[config.mk]
export PLATFORM = ihp-sg13g2
export DESIGN_NAME = load_store_unit
export DESIGN_NICKNAME = d
export VERILOG_FILES = /design/src/rtl/rv32e_pkg.sv /design/src/rtl/lsu_extend.sv /design/src/rtl/load_store_unit.sv
export SDC_FILE = /design/constraint.sdc
export NUM_CORES = 1
export LEC_CHECK = 0
export BUFFER_PORTS_ARGS = -buffer_cell sg13g2_buf_2
export CAP_MARGIN = 20
export CORE_MARGIN = 20
export CORE_UTILIZATION = 40
export CTS_BUF_LIST = sg13g2_buf_4
export DETAILED_ROUTE_END_ITERATION = 16
export GPL_TIMING_DRIVEN = 0
export PLACE_DENSITY = 0.64
export SYNTH_ARGS = -nofsm -noshare
export SYNTH_HDL_FRONTEND = slang
export SYNTH_SLANG_ARGS = --single-unit
[constraint.sdc]
create_clock -name clk -period 2 [get_ports clk]
set_input_delay 0.4 -clock clk [delete_from_list [all_inputs] [get_ports clk]]
set_output_delay 0.4 -clock clk [all_outputs]
set_load 0.02 [all_outputs]
[src/rtl/rv32e_pkg.sv]
// Shared RV32E load/store definitions: funct3 encodings, LSU state type and
// small decode helpers used by the load/store unit.
package rv32e_pkg;

  localparam int XLEN = 32;

  localparam logic [2:0] F3_B  = 3'b000;
  localparam logic [2:0] F3_H  = 3'b001;
  localparam logic [2:0] F3_W  = 3'b010;
  localparam logic [2:0] F3_BU = 3'b100;
  localparam logic [2:0] F3_HU = 3'b101;

  typedef enum logic [1:0] {
    IDLE = 2'd0,
    REQ  = 2'd1,
    DONE = 2'd2
  } lsu_state_t;

  function automatic logic f3_legal(input logic is_store, input logic [2:0] f3);
    if (is_store) begin
      return (f3 == F3_B) || (f3 == F3_H) || (f3 == F3_W);
    end
    return (f3 == F3_B) || (f3 == F3_H) || (f3 == F3_W) ||
           (f3 == F3_BU) || (f3 == F3_HU);
  endfunction

  // Index of the final byte of an access (size - 1).
  function automatic logic [1:0] f3_last_byte(input logic [2:0] f3);
    case (f3[1:0])
      2'b00:   return 2'd0;
      2'b01:   return 2'd1;
      default: return 2'd3;
    endcase
  endfunction

endpackage

[src/rtl/lsu_extend.sv]
// Size and sign/zero extension of an assembled little-endian load value.
module lsu_extend
  import rv32e_pkg::*;
(
  input  logic [2:0]      funct3,
  input  logic [XLEN-1:0] raw,
  output logic [XLEN-1:0] value
);

  always_comb begin
    value = raw;
    case (funct3)
      F3_B:    value = {{24{raw[7]}}, raw[7:0]};
      F3_H:    value = {{16{raw[15]}}, raw[15:0]};
      F3_BU:   value = {24'd0, raw[7:0]};
      F3_HU:   value = {16'd0, raw[15:0]};
      default: value = raw;
    endcase
  end

endmodule

[src/rtl/load_store_unit.sv]
// RV32E load/store unit driving a byte-serial req/ack memory bus and the
// register file write port for one cycle on load completion.
module load_store_unit
  import rv32e_pkg::*;
#(
  parameter int ADDR_W      = 24,
  parameter bit CHECK_ALIGN = 1'b1
) (
  input  logic              clk,
  input  logic              rst_n,
  input  logic              start,
  input  logic              is_store,
  input  logic [2:0]        funct3,
  input  logic [31:0]       base_addr,
  input  logic [11:0]       offset,
  input  logic [31:0]       store_data,
  input  logic [3:0]        rd,
  output logic              busy,
  output logic              done,
  output logic              fault,
  output logic [3:0]        write_register,
  output logic [31:0]       write_value,
  output logic              mem_req,
  output logic              mem_we,
  output logic [ADDR_W-1:0] mem_addr,
  output logic [7:0]        mem_wdata,
  input  logic [7:0]        mem_rdata,
  input  logic              mem_ack
);

  lsu_state_t state_q, state_d;

  logic            is_store_q;
  logic            fault_q;
  logic [2:0]      funct3_q;
  logic [3:0]      rd_q;
  logic [1:0]      cnt_q;
  logic [XLEN-1:0] ea_q;
  logic [XLEN-1:0] data_q;
  logic [XLEN-1:0] asm_q;
  logic [XLEN-1:0] ext_value;

  logic [XLEN-1:0] ea;
  logic            misaligned;
  logic            start_fault;
  logic            accept;
  logic            byte_done;
  logic            last_byte;
  logic            good_load;

  assign ea = base_addr + {{20{offset[11]}}, offset};

  always_comb begin
    misaligned = 1'b0;
    if (CHECK_ALIGN) begin
      case (funct3[1:0])
        2'b01:   misaligned = ea[0];
        2'b10:   misaligned = |ea[1:0];
        default: misaligned = 1'b0;
      endcase
    end
  end

  assign start_fault = !f3_legal(is_store, funct3) || misaligned;
  assign accept      = (state_q == IDLE) && start;
  assign byte_done   = (state_q == REQ) && mem_ack;
  assign last_byte   = (cnt_q == f3_last_byte(funct3_q));

  // Stage: control state register
  always_ff @(posedge clk or negedge rst_n) begin
    if (!rst_n) begin
      state_q <= IDLE;
    end else begin
      state_q <= state_d;
    end
  end

  // Stage: operand capture, byte counter and load assembly
  always_ff @(posedge clk or negedge rst_n) begin
    if (!rst_n) begin
      is_store_q <= 1'b0;
      fault_q    <= 1'b0;
      funct3_q   <= 3'd0;
      rd_q       <= 4'd0;
      cnt_q      <= 2'd0;
      ea_q       <= '0;
      data_q     <= '0;
      asm_q      <= '0;
    end else if (accept) begin
      is_store_q <= is_store;
      fault_q    <= start_fault;
      funct3_q   <= funct3;
      rd_q       <= rd;
      cnt_q      <= 2'd0;
      ea_q       <= ea;
      data_q     <= store_data;
      asm_q      <= '0;
    end else if (byte_done) begin
      if (!is_store_q) begin
        asm_q[{cnt_q, 3'b000} +: 8] <= mem_rdata;
      end
      cnt_q <= cnt_q + 2'd1;
    end
  end

  lsu_extend u_extend (
    .funct3 (funct3_q),
    .raw    (asm_q),
    .value  (ext_value)
  );

  // Stage: next state and outputs
  always_comb begin
    state_d        = state_q;
    busy           = 1'b0;
    done           = 1'b0;
    fault          = 1'b0;
    good_load      = 1'b0;
    write_register = 4'd0;
    write_value    = '0;
    mem_req        = 1'b0;
    mem_we         = 1'b0;
    mem_addr       = '0;
    mem_wdata      = 8'd0;
    case (state_q)
      IDLE: begin
        if (start) begin
          state_d = start_fault ? DONE : REQ;
        end
      end
      REQ: begin
        busy      = 1'b1;
        mem_req   = 1'b1;
        mem_we    = is_store_q;
        mem_addr  = ADDR_W'(ea_q + {30'd0, cnt_q});
        mem_wdata = data_q[{cnt_q, 3'b000} +: 8];
        if (mem_ack && last_byte) begin
          state_d = DONE;
        end
      end
      DONE: begin
        busy      = 1'b1;
        done      = 1'b1;
        fault     = fault_q;
        good_load = !fault_q && !is_store_q;
        if (good_load) begin
          write_register = rd_q;
          write_value    = ext_value;
        end
        state_d = IDLE;
      end
      default: state_d = IDLE;
    endcase
  end

endmodule
==> Yosys cells after proc, flatten, opt, wreduce, memory -nomap -nowiden <==
Cells that the tools add are included.
Widths: inputs -> output; s select.
{ "classes": {"reduce_logical": 21, "n_shift": 3, "addsub": 4, "muxes": 27, "n_eq_ne": 16} }
{ "ops": {"columns": ["cell", "count"], "rows": [
  ["$mux 32", 5],
  ["$pmux 32 s4", 1],
  ["$bwmux 32", 1],
  ["$shift 8x7->32 const A", 1],
  ["$shiftx 32x6->8", 1],
  ["$shiftx 8x7->32", 1],
  ["$add 24x2->24", 1],
  ["$add 24x24->24", 1],
  ["$mux 24", 1],
  ["$eq 3x3->1 const B", 4],
  ["$mux 2", 5],
  ["$mux 1", 8],
  ["$mux 4", 2],
  ["$mux 8", 1],
  ["$pmux 2 s2", 2],
  ["$neg 5->7", 1],
  ["$eq 2x1->1 const B", 3],
  ["$eq 3x1->1 const B", 2],
  ["$logic_not 3->1", 2],
  ["$logic_or 1x1->1", 5],
  ["$eq 2x2->1 const B", 2],
  ["$logic_and 1x1->1", 4],
  ["$logic_not 2->1", 2],
  ["$ne 2x1->1 const B", 2],
  ["9 further kinds", 13]
]} }
{ "totals": {"wordCells": 80, "ff_bits": 101} }

==> Longest topological paths before layout <==
Gate-level depths: netlist of run 1.
{ "logic_depth": {"word_depth": 11, "depth_mapped": 11} }

==> Hierarchy <==
Synthesis of run 1 repeated with hierarchy kept, for this count alone.
{ "hier_totals": {"hier_cells": 749, "area_unflattened_um2": 11791.2} }
{ "by_module_without_submodules": {"columns": ["module", "seq_area_each_um2", "cells_each", "n_inst", "area_each_um2"], "rows": [
  ["load_store_unit", 4947.9, 693, 1, 11119.9],
  ["lsu_extend", 0.0, 56, 1, 671.3]
]} }

==> Worst setup path before layout of run 1 <==
OpenSTA, ideal clock, no wires.
{ "synth_path": {"kind": "flip-flop to output port", "start": "reg cnt_q[0]", "end": "out mem_addr[19]", "path_slack_ns": 0.058, "stages_incl_launch_ff": 12, "required_time_ns": 1.600, "arrival_ns": 1.542, "path_buffers": 3, "cell_sequence": "dfrbpq_1 -> buf_16 -> a22oi_1 -> nor4_2 -> nand4_1 -> buf_4 -> nor3_2 -> and4_1 -> buf_8 -> nand4_1 -> xor2_1 -> nor2_1"} }
{ "synth_between": {"elab_chain_len": 2} }
{ "synth_rtl": {"columns": ["element", "line_no", "rtl"], "rows": [
  ["from (decl)", "load_store_unit.sv:37", "logic [1:0] cnt_q;"],
  ["from (signal assigned)", "load_store_unit.sv:102", "cnt_q <= cnt_q + 2'd1;"],
  ["$add 24x2->24", "load_store_unit.sv:135", "mem_addr = ADDR_W'(ea_q + {30'd0, cnt_q});"],
  ["$mux 24", "load_store_unit.sv:125", "case (state_q)"],
  ["to (decl)", "load_store_unit.sv:25", "output logic [ADDR_W-1:0] mem_addr,"]
]} }
No other way between the ends.

==> Final worst setup path of run 1 <==
{ "layout_path": {"start": "reg ea_q[1]", "end": "out mem_addr[17]"} }
{ "layout_between": {"elab_chain_len": 2} }
{ "layout_rtl": {"columns": ["element", "line_no", "rtl"], "rows": [
  ["from (decl)", "load_store_unit.sv:38", "logic [XLEN-1:0] ea_q;"],
  ["from (signal assigned)", "load_store_unit.sv:86", "ea_q <= '0;"],
  ["from (signal assigned)", "load_store_unit.sv:95", "ea_q <= ea;"],
  ["$add 24x2->24", "load_store_unit.sv:135", null],
  ["$mux 24", "load_store_unit.sv:125", null]
]} }
No other way between the ends.

==> flow_summary_export.csv, run 1 <==
group,metric,value,unit
cells_and_area,drive_gt1_frac,0.220,
drt,wl_metal4,264,um
floorplanning,start_util,0.416,
worst_setup_path,worstSetupEndpointType,"primary output",
sta,rsz0062_at_grt,"yes",
worst_setup_path,arrival,1860,ps
drt,dr_wl_metal3,12300,um
floorplanning,die_w,209,um
yosys,yosysWarnings,1,
hold_path,min_delay_path_depth,2,
clocking,clock-sinks,101,
floorplanning,num_rows,43,
power,p_per_area,518,nW/um2
drt,num_vias,5634,
floorplanning,die-area,43500,um2
sta,timing.final.hold_violations,0,
yosys,syn_inst,723,
global_routing,grt_pass1_wl,40700,um
yosys,synth.top_cell.area_share,0.435,
drt,detail-route-antenna-nets,0,
drt,first_pass_iters,4,
cells_and_area,layout.nets,1051,
worst_setup_path,path_max_fanout,8,
clocking,numCtsBuffers,17,
clocking,cts_buffer_depth,2,
sta,relSlewSlack,0.870,
cells_and_area,area_delta_synth_final,20.3,%
yosys,yosysSeqAreaShare,0.435,
worst_setup_path,reg2regPathDepth,8,
worst_setup_path,startpoint_type,"flop",
yosys,synth_area,11400,um2
yosys,ys.flop_type,"dfrbpq_1",
status,violations,"fanout limit, setup timing",
sta,drv_fanout,1,
placement,gp_congestion,0.563,
worst_setup_path,path_class,"reg -> out",
global_routing,antenna_found_initial,0,
floorplanning,core,27300,um2
drt,wl_per_cell,28.5,um
cells_and_area,post-route-util,0.501,
floorplanning,n_tap_cell,0,
yosys,synth_area_leaders,"dfrbpq_1 44%, nand2_1 8.4%, mux2_1 7.5%",
worst_setup_path,cp.required,1600,ps
cells_and_area,n_antenna_cell,0,
clocking,cts_tree,"done",
global_routing,grt_max_degree,17,
clocking,cts.clk_slew.worst_paths,50,ps
placement,place_ws,-428,ps
yosys,synthesis.nets,819,
global_routing,track_usage,0.0829,
status,outcome,"finished, violations left",
yosys,ys_ff_latch,101,
placement,hpwl,22300,um
global_routing,grt_pass1_vias,5889,
clocking,root_buffer,"buf_4",
drt,finalWirelength,27500,um
clocking,cts_max_level,4,
sta,final-max-slew-violation-count,0,
sta,setup_viol,10,
placement,port_buffers,149,
hold_path,worstHoldPathType,"in -> reg",
sta,skew,6.11,ps
flow_run,drv_cap,0,
drt,drt_iter0_drc,236,
power,vdd_drop_max,10.3,mV
global_routing,grt_remaining_overflow,0,
sta,worst_slack,-263,ps
sta,fmax,442,MHz
clocking,clock_latency,290,ps
floorplanning,io_pins,169,
drt,drc,0,
power,leakage,0.910,uW
drt,viasPerCell,5.84,
sta,fin_crit,2260,ps
yosys,synth.avg_cell_area,15.7,um2
drt,drt-metal2-wl,15000,um
sta,period_share,1.13,
yosys,yosysTopAreaCell,"dfrbpq_1",
floorplanning,die_h,209,um
yosys,yosys.cell_types.count,35,
sta,worst_pin_slew,327,ps
per-stage QoR:
stage | total power (uW) | cells | setup TNS (ps) | area, um2 | hold slack (ps)
2_1_floorplan | 5440 | 723 | 0 | 11400 | 265
3_3_place_gp | 6110 | 872 | -1020 | 12700 | 285
3_5_place_dp | 6270 | 923 | -4960 | 13100 | 285
4_1_cts | 7110 | 959 | -2520 | 13600 | 276
5_1_grt | 7440 | 964 | -4030 | 13700 | 254
6_report | 7080 | 964 | -2020 | 13700 | 294
area by class of cell:
class / instances / area, um2
flip-flops and latches: 101 / 4960
inverters: 19 / 103
fillers: 1660 / 13600
plain buffers: 58 / 495
clock inverters: 11 / 59.9
clock buffers: 17 / 247
multi-input cells: 544 / 5850
repair buffers: 214 / 1970
worst max-delay path, cell delays in order (launching register included):
cell and delay, ps:
dfrbpq_2 200, a22oi_1 120, nor4_2 180, nand4_1 150
buf_4 110, nor3_2 80, and4_1 190, buf_8 90
buf_1 70, nand2_2 40, xor2_1 100, nor2_2 120
buf_8 110
cells in the final DEF (no fill, tap or decap), types with 4 or more instances in the layout:
cell      Yosys  final
mux4_1        8      8
and2_1       29     29
nand2_1     131    127
a21o_1        5      5
buf_1        44    101
buf_2         7    154
nand3_1      17     17
xor2_1       22     22
mux2_1       47     47
nor3_1       11      9
a22oi_1       7      7
or2_1         4      4
inv_1        19     30
nor4_1        4      4
xnor2_1      37     37
nand2_2       0      4
nor2_2        1     10
a21oi_1      68     68
nor2b_1       5      5
dfrbpq_2      0      4
buf_4         6     24
buf_8         1     10
nand2b_1     17     16
or3_1        10     10
dfrbpq_1    101     97
o21ai_1      48     48
nor2_1       45     36
nand4_1      13     13
metal layers:
layer	part of all wire	global-route usage	vias to the layer above
Metal1	-	-	3003
Metal2	0.54	0.203	2577
Metal3	0.45	0.135	54
Metal4	0.0096	0.00124	0
Metal5	0	0	-
power by group:
part	internal (uW)	switching, uW
Combinational	1090	1190
Sequential	3700	311
Clock	328	456
flip-flops by register name (all words and copies together), names as in the netlist:
signal	cells
asm_q	32
data_q	32
ea_q	24
rd_q	4
funct3_q	3
cnt_q	2
state_q	2
fault_q	1
is_store_q	1
path summary, 6_finish.rpt:
check | endpoint | slack, ps | start
worst max-delay path | mem_addr[17] | -260 | ea_q[1]
worst min-delay path | data_q[9] | 290 | store_data[9]
worst max register to register | data_q[26] | 200 | state_q[0]
worst min register to register | asm_q[29] | 300 | asm_q[29]
max in group asynchronous | ea_q[12] | 710 | rst_n
min in group asynchronous | state_q[0] | 500 | rst_n
synthesized netlist by cell type (2+ instances only):
cell type    n
a21oi_1     68
or3_1       10
nor3_1      11
nor2_1      45
dfrbpq_1   101
or2_1        4
and3_1       3
nand2b_1    17
mux4_1       8
buf_2        7
nand3_1     17
a221oi_1     2
xor2_1      22
xnor2_1     37
buf_1       44
and2_1      29
nand4_1     13
buf_4        6
and4_1       3
a22oi_1      7
a21o_1       5
o21ai_1     48
mux2_1      47
nor4_1       4
inv_1       19
nor2b_1      5
nand2_1    131
or4_1        3
cells by family (layout without fill, tap and decap cells):
group | Yosys count | in the layout | share of synthesized area
AOI/OAI and AO/OA | 131 | 131 | 0.109
xor gates and xnor gates | 59 | 59 | 0.0753
buffers and inverters | 78 | 319 | 0.0565
DFF | 101 | 101 | 0.435
muxes | 55 | 55 | 0.102
and+or+nand+nor | 299 | 299 | 0.222
timing repair:
| action | CTS | global route |
|---|---|---|
| hold buffers | 0 | 0 |
| setup buffers | 9 | 6 |
| pin swaps | 13 | 12 |
| endpoints found under the setup margin | 25 | 43 |
| gates resized for setup | 26 | 16 |
Note: power is estimated with default switching activity, not from simulation.
==> inputs of run 2 (changes only) <==
--- a/config.mk
+++ b/config.mk
@@ -13,6 +13,7 @@
 export DETAILED_ROUTE_END_ITERATION = 16
 export GPL_TIMING_DRIVEN = 0
 export PLACE_DENSITY = 0.64
+export SETUP_SLACK_MARGIN = 0.2
 export SYNTH_ARGS = -nofsm -noshare
 export SYNTH_HDL_FRONTEND = slang
 export SYNTH_SLANG_ARGS = --single-unit
==> run 2 against run 1 <==
The flow still finishes with violations (fanout limit, setup timing). Worst setup slack got worse by 110 ps. Final cell count is 1.9% higher. Flip-flop and latch count is the same. Critical path depth grew 6. Non-clock buffer count up 18. Utilization increased by 1.8 points. Power grew 2.5%. Hold slack worse by 5.8 ps. Clock skew is 2.4 ps higher. Final area up 3.5%. Combinational power increased by 7%. Die area unchanged. Largest cell class unchanged. Highest routed layer unchanged.
==> flow_summary_export.csv, run 2 (same netlist as run 1, synthesis figures left out) <==
group,metric,value,unit
status,outcome,"finished, violations left",
status,violations,"fanout limit, setup timing",
sta,setup_viol,17,
sta,final-max-slew-violation-count,0,
drt,drt_iter0_drc,269,
global_routing,antenna_found_initial,0,
clocking,cts_tree,"done",
placement,gp_congestion,0.555,
worst_setup_path,reg2regPathDepth,8,
sta,rsz0062_at_grt,"yes",
drt,num_vias,5725,
floorplanning,start_util,0.416,
cells_and_area,drive_gt1_frac,0.253,
floorplanning,core,27300,um2
worst_setup_path,worst_path_most_repeated_cell,"buf_1",
sta,tns,-4170,ps
floorplanning,num_rows,43,
clocking,numCtsBuffers,17,
sta,period_share,1.19,
worst_setup_path,path_max_fanout,3,
placement,dp_cells,924,
clocking,clock_latency,300,ps
global_routing,grt_pass1_wl,41000,um
sta,worst_slack,-377,ps
clocking,cts_hold_buffers,0,
worst_setup_path,path_buf_inv,12,
drt,dr_wl_metal3,12400,um
floorplanning,io_pins,169,
worst_setup_path,cp_slowest_cell,"dfrbpq_2",
global_routing,grt_max_degree,17,
placement,hpwl,21900,um
worst_setup_path,cp.required,1600,ps
floorplanning,die_h,209,um
worst_setup_path,path_class,"reg -> out",
hold_path,min_delay_path_depth,2,
cells_and_area,top_regs,"asm_q: 32 flops, data_q: 32 flops, ea_q: 24 flops",
sta,drv_fanout,1,
clocking,cts_buffer_depth,2,
clocking,cts.clk_slew.worst_paths,50,ps
sta,skew,8.54,ps
worst_setup_path,cp_slowest_stage_delay,210,ps
sta,hold_slack,288,ps
placement,port_buffers,149,
drt,drt-metal2-wl,14900,um
clocking,root_buffer,"buf_4",
sta,worst_pin_slew,326,ps
cells_and_area,area_delta_synth_final,24.5,%
hold_path,min_from,"store_data[31]",
floorplanning,die-area,43500,um2
drt,first_pass_iters,4,
drt,finalWirelength,27900,um
sta,timing.final.hold_violations,0,
drt,drc,0,
power,leakage,0.901,uW
cells_and_area,final_common_cell,"buf_2",
global_routing,grt_pass1_vias,5985,
worst_setup_path,worstSetupEndpointType,"primary output",
worst_setup_path,startpoint_type,"flop",
worst_setup_path,crit_cells,18,
drt,wl_metal4,611,um
clocking,clock-sinks,101,
floorplanning,n_tap_cell,0,
power,vdd_drop_max,7.68,mV
power,power,7260,uW
drt,viasPerCell,5.83,
hold_path,worstHoldPathType,"in -> reg",
sta,relSlewSlack,0.870,
worst_setup_path,cpLargestDelayFamily,"buffers and inverters",
drt,wl_per_cell,28.4,um
placement,dpl_cell_area,13100,um2
worst_setup_path,arrival,1980,ps
cells_and_area,fin_area,14200,um2
global_routing,grt_remaining_overflow,0,
cells_and_area,layoutNonFillerInstCount,982,
floorplanning,die_w,209,um
sta,fin_crit,2380,ps
flow_run,drv_cap,0,
cells_and_area,n_antenna_cell,0,
cells_and_area,layout.nets,1069,
sta,fmax,421,MHz
global_routing,track_usage,0.0841,
worst_setup_path,worstPathCellList,"buf_16, buf_16, a22oi_1, nor4_2, buf_1, buf_1, buf_1, buf_1, buf_1, buf_1, buf_1, buf_2, buf_8, and2_2, nand2_2, xor2_1, nor2_1, buf_2",
drt,detail-route-antenna-nets,0,
worst_setup_path,cp-startpoint,"cnt_q[0]",
clocking,cts_max_level,4,
worst_setup_path,rr_startpoint,"state_q[0]",
power,p_per_area,513,nW/um2
cells_and_area,mostFrequentLayoutCells,"160 x buf_2, 124 x nand2_1, 97 x dfrbpq_1",
==> run 2: worst paths after layout <==
kind	to	slack, ps
worst min-delay path	data_q[31]	290
max in group asynchronous	ea_q[11]	730
worst max register to register	data_q[26]	390
worst max-delay path	mem_addr[9]	-380
worst min register to register	state_q[1]	290
min in group asynchronous	rd_q[2]	600
==> run 2: routing by layer <==
metal	up-vias	share of wire	GRT usage
Metal3	83	0.45	0.138
Metal4	0	0.022	0.00340
Metal1	3027	-	-
Metal2	2615	0.53	0.202
Metal5	-	0	0
==> run 2: stage by stage <==
stage / setup WS [ps] / util
3_5_place_dp: -240 / 0.480
4_1_cts: -393 / 0.503
2_1_floorplan: 203 / -
6_report: -377 / 0.518
3_3_place_gp: -63.9 / 0.467
5_1_grt: -536 / 0.518
==> run 2: worst reg2reg max path, stage delays in order (launching register included) <==
cell      delay (ps)
dfrbpq_2         200
nor2b_1          100
nor2b_1          120
buf_1            180
buf_1            180
buf_2            190
buf_1            150
buf_2            180
mux2_1           200
==> run 2: power by group <==
part | total, uW | internal, uW | switching, uW
Combinational | 2450 | 1220 | 1230
Sequential | 4010 | 3700 | 310
Clock | 801 | 328 | 472
==> run 2: what timing repair did <==
action | in CTS | in global routing
pin swaps | 9 | 23
resized for setup | 38 | 54
setup endpoints to repair | 61 | 70
setup buffers | 17 | 13
==> run 2: area by class of cell <==
cell class / instances / area [um2]
flip-flops and latches: 101 / 4960
plain buffers: 59 / 601
clock buffers: 17 / 247
fillers: 1597 / 13100
repair buffers: 231 / 2300
multi-input cells: 544 / 5890
clock inverters: 11 / 59.9
inverters: 19 / 105
